$ cat config.mk
export PLATFORM = asap7
export DESIGN_NAME = instr_fetch
export DESIGN_NICKNAME = d
export VERILOG_FILES = /design/src/rtl/instr_fetch.sv
export SDC_FILE = /design/constraint.sdc
export NUM_CORES = 1
export LEC_CHECK = 0
export ABC_AREA = 1
export BUFFER_PORTS_ARGS = -buffer_cell BUFx2_ASAP7_75t_R
export CAP_MARGIN = 30
export CORE_MARGIN = 3
export CORE_UTILIZATION = 49
export CORNER = TC
export DETAILED_ROUTE_END_ITERATION = 16
export HOLD_SLACK_MARGIN = 2.0
export PLACE_DENSITY = 0.79
export RECOVER_POWER = 100
export SYNTH_ARGS = -nofsm -noshare
export SYNTH_HDL_FRONTEND = slang
export SYNTH_SLANG_ARGS = --single-unit
$ cat constraint.sdc
# times in ps, capacitances in fF
create_clock -name clk -period 240 [get_ports clk]
set_input_delay 12 -clock clk [delete_from_list [all_inputs] [get_ports clk]]
set_output_delay 12 -clock clk [all_outputs]
set_load 0.5 [all_outputs]
$ cat src/rtl/instr_fetch.sv
// Instruction fetch unit: two-state FETCH/HOLD engine feeding a 20-bit instruction register.
// Define PREFETCH_BUF_EN to add a one-entry prefetch buffer for one-instruction-per-cycle throughput.
module instr_fetch #(
  parameter int unsigned       ADDR_W   = 12,
  parameter logic [ADDR_W-1:0] RESET_PC = '0
) (
  input  logic              clk,
  input  logic              rst_n,
  output logic              mem_req,
  output logic [ADDR_W-1:0] mem_addr,
  input  logic              mem_ack,
  input  logic [19:0]       mem_rdata,
  input  logic              redirect,
  input  logic [ADDR_W-1:0] redirect_pc,
  output logic              ir_valid,
  input  logic              ir_ready,
  output logic [19:0]       ir,
  output logic [3:0]        opcode,
  output logic [3:0]        rd,
  output logic [3:0]        rs,
  output logic [7:0]        imm8,
  output logic [ADDR_W-1:0] pc
);

  typedef enum logic [0:0] {StFetch, StHold} state_e;

  state_e            state_q;
  logic [ADDR_W-1:0] pc_q;
  logic [19:0]       ir_q;
  logic              ir_valid_q;
  logic              xfer;
  logic              fetch_ack;

`ifdef PREFETCH_BUF_EN
  logic [19:0] pbuf_q;
  logic        pbuf_valid_q;

  // In HOLD keep requesting until the buffer slot is occupied.
  assign mem_req = (state_q == StFetch) | ~pbuf_valid_q;
`else
  assign mem_req = (state_q == StFetch);
`endif

  assign mem_addr  = pc_q;
  assign pc        = pc_q;
  assign ir        = ir_q;
  assign ir_valid  = ir_valid_q;
  assign opcode    = ir_q[19:16];
  assign rd        = ir_q[15:12];
  assign rs        = ir_q[11:8];
  assign imm8      = ir_q[7:0];
  assign xfer      = ir_valid_q & ir_ready;
  assign fetch_ack = mem_req & mem_ack;

  always_ff @(posedge clk or negedge rst_n) begin
    if (!rst_n) begin
      state_q      <= StFetch;
      pc_q         <= RESET_PC;
      ir_q         <= 20'h0;
      ir_valid_q   <= 1'b0;
`ifdef PREFETCH_BUF_EN
      pbuf_q       <= 20'h0;
      pbuf_valid_q <= 1'b0;
`endif
    end else if (redirect) begin
      // Redirect wins over everything; a same-cycle ack or transfer is dropped/consumed.
      state_q      <= StFetch;
      pc_q         <= redirect_pc;
      ir_valid_q   <= 1'b0;
`ifdef PREFETCH_BUF_EN
      pbuf_valid_q <= 1'b0;
`endif
    end else begin
      unique case (state_q)
        StFetch: begin
          if (fetch_ack) begin
            ir_q       <= mem_rdata;
            ir_valid_q <= 1'b1;
            pc_q       <= pc_q + ADDR_W'(1);
            state_q    <= StHold;
          end
        end
        StHold: begin
`ifdef PREFETCH_BUF_EN
          if (xfer) begin
            if (pbuf_valid_q) begin
              ir_q         <= pbuf_q;
              pbuf_valid_q <= 1'b0;
            end else if (fetch_ack) begin
              ir_q <= mem_rdata;
              pc_q <= pc_q + ADDR_W'(1);
            end else begin
              ir_valid_q <= 1'b0;
              state_q    <= StFetch;
            end
          end else if (fetch_ack) begin
            pbuf_q       <= mem_rdata;
            pbuf_valid_q <= 1'b1;
            pc_q         <= pc_q + ADDR_W'(1);
          end
`else
          if (xfer) begin
            ir_valid_q <= 1'b0;
            state_q    <= StFetch;
          end
`endif
        end
        default: state_q <= StFetch;
      endcase
    end
  end

endmodule

Yosys cells after proc, flatten, opt, wreduce, memory -nomap -nowiden
Cells that the tools add are included.
Word-level totals
  register bits: 34
  input bits: 37
  output and inout port bits: 66
  logic and storage cells: 27
Cells by class
  $add $sub $neg: 1
  equal/unequal tests: 3
  multiplexer cells: 11
  bitwise operators: 4
  reduce and logical (&&, ||, !) cells: 4
Operators by type and width (number)
  $mux W12: 3
  $add A12 B1 Y12 const B: 1
  $mux W1: 6
  $pmux W1 S2: 2
  $reduce_and A2 Y1: 2
  $ne A3 B1 Y1 const B: 1
  $ne A3 B2 Y1 const B: 1
  $reduce_and A3 Y1: 1
  $and A1 B1 Y1: 2
  $ne A2 B2 Y1 const B: 1
  $not A1 Y1: 2
  $reduce_bool A2 Y1: 1

Depth between registers and ports, before layout
Gate-level depths: netlist of run 1.
  depth after elaboration: 5
  depth in mapped cells: 6
  depth with buffers taken out: 6

Worst setup path after synthesis of run 1
Ideal clock, no wire load.
  path kind: reg2reg
  from: reg state_q
  to: reg ir_q[2], in the netlist ir[2]
  library setup time: 18.8 ps
  arrival time: 192.9 ps
  required time: 221.2 ps
  slack: 28.3 ps
  cell stages (with the launch flop): 6
  buffers on the path: 1
  clock period less this slack: 211.7 ps
  path through: DFFASRHQNx1 -> NAND2x2 -> NOR2x2 -> BUFx6f -> NOR2x1 -> AO21x2
Between the ends
  word-level cells in the longest chain between the ends: 3
RTL lines
  start, declared: RTL line 27  | state_e state_q;
  start signal, assigned: RTL line 57  | state_q <= StFetch;
  start signal, assigned: RTL line 67  | state_q <= StFetch;
  start signal, assigned: RTL line 80  | state_q <= StHold;
  $not A1 Y1 (*)
  $and A1 B1 Y1: RTL line 53  | assign fetch_ack = mem_req & mem_ack;
  $reduce_and A3 Y1 (no line) (*)
  end signal, assigned: RTL line 77  | ir_q <= mem_rdata;
  end, declared: RTL line 29  | logic [19:0] ir_q;
Mark *: on every way between the ends. The rest lies on a longest branch, timed or not.
A chain may end at the register's enable or synchronous reset.

Final worst setup path of run 1
  from: reg pc_q[1], in the netlist mem_addr[1]
  to: reg pc_q[8], in the netlist mem_addr[8]
Between the ends
  word-level cells in the longest chain between the ends: 4
RTL lines
  start, declared: RTL line 28  | logic [ADDR_W-1:0] pc_q;
  start signal, assigned: RTL line 68  | pc_q <= redirect_pc;
  start signal, assigned: RTL line 79  | pc_q <= pc_q + ADDR_W'(1);
  $add A12 B1 Y12: RTL line 79
  $mux W12: RTL line 76  | if (fetch_ack) begin
  $mux W12: RTL line 74  | unique case (state_q)
  $mux W12: RTL line 65  | end else if (redirect) begin
No other way between the ends. The select of a mux whose other input is x is not followed.

==> metrics.yaml, run 1 <==
synth:
  yosysWarnings: 1
  syn-cell-area_um2: 28.93
  synth_top_area_cell: "DFFASRHQNx1"
  syn-mean-instance-area_um2: 0.1333
  ys_async_sr_fraction: 1.000
  yosysTopAreaCellShare: 0.4456
  yosys-top-cells-count: "INVx1 (36), DFFASRHQNx1 (34), BUFx2 (33)"
  synth_ff_type: "DFFASRHQNx1"
  yosysUniqueCellTypes: 29
  syn_inst: 217
  synth_area_leaders: "DFFASRHQNx1 (45%), BUFx2 (8.3%), NOR2x1 (8.2%)"
  seq_area_frac_synth: 0.4456
  synth-seq-cells: 34
  synth_most_common_cell: "INVx1"
grt:
  grt_max_degree: 35
  grt-ovfl-total: 0
  grt_first_pass_wirelength_um: 1316
  track_usage: 0.05553
  grt_pass1_vias: 2452
final_layout:
  drive_above_1_share: 0.5612
  final_core_util: 0.7625
  multi_input_area_um2: 11.28
  final_area_um2: 42.33
  antenna_cells: 0
  syn_to_final_growth_pct: 46.32
  nFillCells: 295
  nets: 429
  seqCellArea_um2: 12.89
floorplan:
  initial_core_util: 0.5212
  die_h_um: 13.68
  dieWidth_um: 13.68
  ios: 103
  dieArea_um2: 187.2
  fp-row-count: 27
  core_um2: 55.51
clock_tree:
  htreeDepth: 2
  clk_latency_ps: 52
  cts_tree: "done"
  numCtsBuffers: 5
  clkSinkCount: 34
  cts_buffer_depth: 2
  clockRootBuffer: "BUFx2"
  clk_pin_slew_ps: 32
setup_path:
  path_class: "reg -> reg"
  cp-end-kind: "flip-flop"
  cp.required_ps: 280
  start_kind: "flip-flop"
  crit_fanout: 5
  crit_arrival_ps: 271
detailed_routing:
  vias_per_cell: 5.422
  m2_length_um: 233
  drc: 0
  vias: 2418
  avgRoutedWirePerCell_um: 1.935
  wl_m4_um: 136
  drt_first_iter_violations: 63
  totalWireLength_um: 863
  dr_wl_m3_um: 402
  dr.pass1.iters: 4
  ant_nets: 0
pwr:
  max-vdd-ir-drop_mv: 2.423
  p_per_area_nw_per_um2: 10970
  finalPower_uw: 464.4
  total_leakage_power_uw: 0.02862
timing:
  post-route-min-period_ps: 231.0
  worstMarginPinSlew_ps: 154.0
  timing.final.crit_share: 0.9626
  hold_viol_final: 0
  setup_viol: 0
  clock-skew-final_ps: 4.616
  tns_ps: 0
  maxSlewViolCount: 0
  max-slew-margin-rel: 0.5188
  max_clock_freq_mhz: 4329
placement:
  post_dp_cell_area_um2: 36.65
  post-dp-hpwl_um: 682
  gp_congestion: 0.5240
  portBuffers: 102
status:
  outcome: "finished, final reports clean"
job:
  drv_cap: 0
hold_path:
  min_path_type: "in -> reg"
metrics by stage:
step,cells,setup slack [ps],hold slack [ps]
floorplan,250,28.34,-9.163
global placement,370,9.861,34.95
detailed placement,370,4.252,35.38
CTS,443,4.119,5.075
global route,446,-0.08935,2.306
finish,446,8.982,6.725
critical path, stage by stage, from the launching register on:
cell and delay, ps:
DFFASRHQNx1 77, NOR2x2 29, NAND2x2 28, NOR2x2 19
NAND2x1 19, OAI21x1 13, OAI21x1 13, BUFx2 19
registers in the layout (all words and copies together) (netlist names):
signal    cells
ir           20
mem_addr     12
ir_valid      1
state_q       1
cell type report:
class,instances,area share
clock buffer,6,0.01275
tap,54,0.03720
timing repair buffer,173,0.3011
clock inverter,1,0.001722
multi-input combinational,105,0.2666
tie,34,0.03514
inverter,39,0.04099
sequential,34,0.3045
power by group:
group | switching [uW] | total, uW | internal [uW]
combinational | 82.4 | 186 | 104
sequential | 20.7 | 186 | 165
clock | 54.9 | 91.8 | 36.9
layout by cell type, fill, tap and decap left out, types with 2 or more instances in the layout:
cell and count:
NOR2x2 4, OA21x2 4, AOI22x1 6, OAI21x1 10, AO21x1 7, XOR2x2 4
NOR2x1 27, AO22x1 2, BUFx2 173, DFFASRHQNx1 34, AO21x2 17, INVx2 2
AND2x2 3, NAND2x1 8, INVx1 37, BUFx3 4, OR2x2 2, NAND2x2 2
TIEHIx1 34
timing repair:
item	in CTS	in global routing
hold buffers	65	0
setup buffers	1	3
pin swaps	0	1
endpoints found under the hold margin	67	0
gates resized for setup	0	0
setup endpoints to repair	1	1
layer usage:
metal,GRT usage,up-vias,share of wire
M5,0.03682,0,0.10
M2,0.08668,1211,0.27
M1,-,955,-
M6,0,0,0
M3,0.1078,182,0.47
M4,0.04325,70,0.16
M7,0,-,0
cells by family (layout without fill, tap and decap cells):
kind of cell	after synthesis	after routing	share of synthesized area
AO/OA/AOI/OAI	50	50	0.1941
XOR/XNOR	4	4	0.02218
buffers and inverters	77	219	0.1628
flip-flops	34	34	0.4456
other	1	34	0.001512
AND/OR/NAND/NOR	51	51	0.1739
path summary, 6_finish.rpt:
check / start / end / slack (ps) / depth (start not counted)
worst max-delay path: mem_addr[1]$_DFFE_PN0P_ / mem_addr[8]$_DFFE_PN0P_ / 9 / 7
worst min-delay path: mem_ack / state_q$_DFF_PN0_ / 7 / 3
worst max register to register: mem_addr[1]$_DFFE_PN0P_ / mem_addr[8]$_DFFE_PN0P_ / 9 / 7
worst min register to register: ir_valid$_DFFE_PN0P_ / ir_valid$_DFFE_PN0P_ / 75 / 2
max in group asynchronous: rst_n / mem_addr[7]$_DFFE_PN0P_ / 189 / 3
min in group asynchronous: rst_n / mem_addr[9]$_DFFE_PN0P_ / 11 / 3
No activity file was read; power rests on OpenSTA's default activity.
==> inputs of run 2 (changes only) <==
MAX_ROUTING_LAYER = M5   (was default)
==> metrics.yaml, run 2 (synthesized netlist as in run 1, its figures left out) <==
grt:
  grt_pass1_vias: 2436  # -0.65%
  grt-ovfl-total: 0  # unchanged
  grt_max_degree: 35  # unchanged
  track_usage: 0.07122  # +0.01569
  grt_first_pass_wirelength_um: 1312  # -0.30%
final_layout:
  nets: 425  # -0.93%
  drive_above_1_share: 0.5578  # -0.003384
  layout_commonest_cell: "BUFx2"
  syn_to_final_growth_pct: 45.92
  antenna_cells: 0  # unchanged
  final_area_um2: 42.21  # -0.28%
  largest_reg_flops: 20  # unchanged
  final_cell_mix: "BUFx2 (172), INVx1 (37), DFFASRHQNx1 (34), TIEHIx1 (34), NOR2x1 (27)"
pwr:
  power.share.switching: 0.3335  # -0.006762
  intPower_uw: 322.4  # +5.2%
  max-vdd-ir-drop_mv: 3.168  # +31%
  total_leakage_power_uw: 0.02838  # -0.86%
  p_per_area_nw_per_um2: 11460  # +4.5%
  comb_power_share: 0.382  # -0.020
  p_sw_uw: 161.3  # +2.1%
  seqPwrFrac: 0.385  # -0.016
  pwr-share-clk: 0.233  # +0.035
setup_path:
  start_kind: "flip-flop"
  crit_chain: "NAND2x2 -> NOR2x2 -> BUFx3 -> AO22x1 -> AO21x1"
  cp.required_ps: 289  # +9 ps
  cp_slowest_stage_delay_ps: 77  # about the same
  cp-end-kind: "flip-flop"
  crit_fanout: 16  # +11
  path_class: "reg -> reg"
  timing.critical_path.slowest_stage_cell: "DFFASRHQNx1"
  crit_arrival_ps: 281  # +10 ps
clock_tree:
  cts_buffer_depth: 2  # unchanged
  clk_pin_slew_ps: 34  # about the same
  clk_latency_ps: 52  # about the same
  cts_resized: 0  # unchanged
  htreeDepth: 2  # unchanged
  numCtsBuffers: 5  # unchanged
  clkSinkCount: 34  # unchanged
  clockRootBuffer: "BUFx2"
  cts_tree: "done"
floorplan:
  initial_core_util: 0.5212  # unchanged
  ios: 103  # unchanged
  fp-row-count: 27  # unchanged
  dieArea_um2: 187.2  # unchanged
  core_um2: 55.51  # unchanged
  die_h_um: 13.68  # unchanged
  dieWidth_um: 13.68  # unchanged
timing:
  worstMarginPinSlew_ps: 159.5  # +5.548 ps
  max-slew-margin-rel: 0.5014  # -0.01734
  hold_viol_final: 0  # unchanged
  fin_hold_ws_ps: 5.729  # -0.9957 ps
  post-route-min-period_ps: 232.1  # +1.110 ps
  timing.final.crit_share: 0.9672  # +0.004627
  max_clock_freq_mhz: 4308  # -0.48%
  rsz0062_at_grt: "false"
  tns_ps: 0  # unchanged
  clock-skew-final_ps: 4.879  # +0.2626 ps
  setup_viol: 0  # unchanged
  maxSlewViolCount: 0  # unchanged
placement:
  post-dp-hpwl_um: 685.6  # +0.53%
  gp_congestion: 0.5529  # +5.5%
  portBuffers: 102  # unchanged
  post_dp_cell_area_um2: 36.65  # unchanged
status:
  outcome: "finished, final reports clean"
job:
  drv_cap: 0  # unchanged
detailed_routing:
  drc: 0  # unchanged
  dr.pass1.iters: 4  # unchanged
  vias_per_cell: 5.503  # +1.5%
  avgRoutedWirePerCell_um: 1.962  # +1.4%
  totalWireLength_um: 869  # +0.70%
  drt_first_iter_violations: 71  # +13%
  vias: 2438  # +0.83%
  ant_nets: 0  # unchanged
hold_path:
  min_path_type: "in -> async"
-- run 2: cell types whose count changed in the layout (fill, tap and decap cells not counted) --
cell / change
BUFx3: -3
BUFx10: +1
BUFx2: -1
INVx3: -1
INVx4: +1
-- run 2: area by class of cell --
class | instances | area [um^2]
Timing Repair Buffer | 169 | 12.41
Clock inverter | 1 | 0.08748
Fill cell | 315 | 13.30
Tie cell | 34 | 1.487
Sequential cell | 34 | 12.89
Multi-Input combinational cell | 105 | 11.28
Tap cell | 54 | 1.575
Inverter | 39 | 1.735
Clock buffer | 7 | 0.7436
-- run 2: metal layers --
metal | routed length [um] | vias to the layer above | GRT usage | part of all wire
M7 | 0 | - | - | 0
M6 | 0 | 0 | - | 0
M5 | 98 | 0 | 0.03619 | 0.11
M4 | 131 | 72 | 0.04202 | 0.15
M3 | 394 | 184 | 0.1088 | 0.45
M2 | 245 | 1234 | 0.08368 | 0.28
M1 | - | 948 | - | -
-- run 2: critical path: cells and delay by family, from the launching register on --
family | cells | cell delay, ps
flops | 1 | 77
simple gates | 2 | 56
compound gates | 2 | 54
buf+inv | 1 | 40
-- run 2: per-stage QoR --
| stage | instances | util | total power [uW] | setup slack, ps |
|---|---|---|---|---|
| 5_1_grt | 443 | 0.7604 | 504.1 | 3.026 |
| 4_1_cts | 442 | 0.7594 | 488.4 | 3.371 |
| 3_5_place_dp | 370 | 0.6604 | 361.1 | 6.405 |
| 2_1_floorplan | 250 | - | 302.0 | 28.34 |
| 6_report | 443 | 0.7604 | 483.7 | 7.872 |
| 3_3_place_gp | 370 | 0.6604 | 358.5 | 10.04 |
-- run 2: power groups by stage --
stage               Sequential (uW)  Clock [uW]  Combinational (uW)
finish                          186         113                 185
global route                    188         118                 198
CTS                             187         114                 188
detailed placement              191           0                 170
global placement                191           0                 168
floorplan                       188           0                 114
-- run 2: path summary, 6_finish.rpt --
check | slack [ps] | start | depth (start not counted) | end
max | 8 | state_q$_DFF_PN0_ | 5 | mem_addr[3]$_DFFE_PN0P_
min | 6 | rst_n | 3 | mem_addr[6]$_DFFE_PN0P_
max reg2reg | 8 | state_q$_DFF_PN0_ | 5 | mem_addr[3]$_DFFE_PN0P_
min reg2reg | 75 | ir_valid$_DFFE_PN0P_ | 2 | ir_valid$_DFFE_PN0P_
max in group asynchronous | 190 | rst_n | 3 | ir[15]$_DFFE_PN0P_
min in group clk | 6 | redirect_pc[8] | 5 | mem_addr[8]$_DFFE_PN0P_
-- run 2: timing repair --
| action | CTS | global route |
|---|---|---|
| hold endpoints to repair | 67 | 0 |
| hold buffers | 64 | 0 |
| endpoints found under the setup margin | 0 | 14 |
| setup buffers | 0 | 1 |
==> inputs of run 3 (changes only) <==
PLACE_DENSITY = 0.82   (was 0.79)
==> metrics.yaml, run 3 (synthesized netlist as in run 1, its figures left out) <==
setup_path:
  regToRegEndpoint: "mem_addr[8]$_DFFE_PN0P_"
  crit_arrival_ps: 270  # -11 ps
  reg2reg_slack_ps: 9  # about the same
  start_kind: "flip-flop"
  cp-end-kind: "flip-flop"
  cp_top_family: "simple AND/OR/NAND/NOR gates"
  ff2ff_path_depth: 7  # +2
  timing.critical_path.slowest_stage_cell: "DFFASRHQNx1"
  cp.depth: 7  # +2
  cp.required_ps: 279  # -10 ps
  cp_slowest_stage_delay_ps: 76  # about the same
  timing.rr.start: "mem_addr[0]$_DFFE_PN0P_"
  path_class: "reg -> reg"
  crit_chain: "NOR2x2 -> NAND2x2 -> NOR2x2 -> NAND2x1 -> OAI21x1 -> OAI21x1 -> BUFx2"
  crit_fanout: 5  # -11
  crit_buf_inv: 1  # unchanged
detailed_routing:
  drt_first_iter_violations: 44  # -38%
  totalWireLength_um: 897  # +3.2%
  vias_per_cell: 5.513  # +0.18%
  vias: 2470  # +1.3%
  ant_nets: 0  # unchanged
  drc: 0  # unchanged
  avgRoutedWirePerCell_um: 2.002  # +2.1%
  dr.pass1.iters: 3  # -1
clock_tree:
  numCtsBuffers: 5  # unchanged
  cts_tree: "done"
  clkSinkCount: 34  # unchanged
  cts_buffer_depth: 2  # unchanged
  htreeDepth: 2  # unchanged
  clk_pin_slew_ps: 31  # -3 ps
  clk_latency_ps: 51  # about the same
  cts_resized: 0  # unchanged
  clockRootBuffer: "BUFx2"
final_layout:
  largest_reg_flops: 20  # unchanged
  antenna_cells: 0  # unchanged
  nets: 431  # +1.4%
  drive_above_1_share: 0.5635  # +0.005611
  final_cell_mix: "BUFx2 (176), INVx1 (37), DFFASRHQNx1 (34), TIEHIx1 (34), NOR2x1 (27)"
  final_area_um2: 42.62  # +0.97%
  layout_commonest_cell: "BUFx2"
  nFillCells: 284  # -9.8%
  seqCellArea_um2: 12.89  # unchanged
  syn_to_final_growth_pct: 47.33
  multi_input_area_um2: 11.28  # unchanged
placement:
  post_dp_cell_area_um2: 36.74  # +0.24%
  post-dp-hpwl_um: 695.2  # +1.4%
  portBuffers: 102  # unchanged
  gp_congestion: 0.5398  # -2.4%
timing:
  max-slew-margin-rel: 0.5139  # +0.01247
  max_clock_freq_mhz: 4335  # +0.62%
  clock-skew-final_ps: 3.672  # -1.206 ps
  maxSlewViolCount: 0  # unchanged
  tns_ps: 0  # unchanged
  post-route-min-period_ps: 230.7  # -1.438 ps
  worstMarginPinSlew_ps: 155.6  # -3.991 ps
  rsz0062_at_grt: "false"
  setup_viol: 0  # unchanged
  timing.final.crit_share: 0.9612  # -0.005992
  hold_viol_final: 0  # unchanged
floorplan:
  fp-row-count: 27  # unchanged
  initial_core_util: 0.5212  # unchanged
  ios: 103  # unchanged
  core_um2: 55.51  # unchanged
  dieArea_um2: 187.2  # unchanged
  dieWidth_um: 13.68  # unchanged
  die_h_um: 13.68  # unchanged
grt:
  grt_max_degree: 35  # unchanged
  grt-ovfl-total: 0  # unchanged
  track_usage: 0.07436  # +0.003141
  grt_pass1_vias: 2513  # +3.2%
  grt_first_pass_wirelength_um: 1364  # +4.0%
hold_path:
  min_path_type: "in -> reg"
  whs_endpoint: "mem_addr[1]$_DFFE_PN0P_"
  hold_start: "redirect"
  hold_depth: 3
pwr:
  total_leakage_power_uw: 0.02885  # +1.7%
  p_per_area_nw_per_um2: 11460  # about the same
  finalPower_uw: 488.5  # +0.99%
  max-vdd-ir-drop_mv: 2.606  # -18%
status:
  outcome: "finished, final reports clean"
job:
  drv_cap: 0  # unchanged
[run 3: worst min-delay path, stage by stage]
cell,delay [ps]
BUFx2,24
AO32x1,24
BUFx2,18
[run 3: how the worst max path moves through the flow]
stage | startpoint | end | slack (ps)
after detailed placement | state_q$_DFF_PN0_ | ir[0]$_DFFE_PN0P_ | 10
final | mem_addr[0]$_DFFE_PN0P_ | mem_addr[8]$_DFFE_PN0P_ | 9
after floorplan | state_q$_DFF_PN0_ | ir[2]$_DFFE_PN0P_ | 28
after global routing | mem_addr[0]$_DFFE_PN0P_ | mem_addr[8]$_DFFE_PN0P_ | 0.8
after CTS | state_q$_DFF_PN0_ | mem_addr[2]$_DFFE_PN0P_ | 4
after global placement | state_q$_DFF_PN0_ | ir[14]$_DFFE_PN0P_ | 20
[run 3: area by class of cell]
class,instances,area share
clock buffers,7,0.01813
inverters,39,0.04071
multi-input cells,105,0.2648
flip-flops and latches,34,0.3024
well taps,54,0.03695
tie cells,34,0.03490
repair buffers,175,0.3021
[run 3: what timing repair did]
item	4_1_cts	5_1_grt
endpoints found under the hold margin	67	0
endpoints found under the setup margin	0	19
hold buffers	67	0
setup buffers	0	3
[run 3: per-layer routing]
layer | up-vias | wire length [um] | GRT usage
M5 | 0 | 90 | 0.03536
M3 | 170 | 425 | 0.1153
M2 | 1275 | 263 | 0.09084
M4 | 66 | 117 | 0.03996
M1 | 959 | - | -
M6 | 0 | 0 | -
M7 | - | 0 | -
[run 3: metrics by stage]
step	utilization	worst slack [ps]	instances	hold slack (ps)
floorplan	-	28.34	250	-9.163
global placement	0.6619	19.58	371	35.19
detailed placement	0.6619	9.860	371	35.69
CTS	0.7639	4.107	445	6.476
global route	0.7678	0.7681	448	4.048
finish	0.7678	9.310	448	7.573
[run 3: where the power goes]
part           leakage (uW)  internal, uW  switching (uW)
Combinational        0.0221           105            84.5
Clock              0.000955          56.0            56.2
Sequential          0.00584           165            21.3
Total                0.0288           326             162
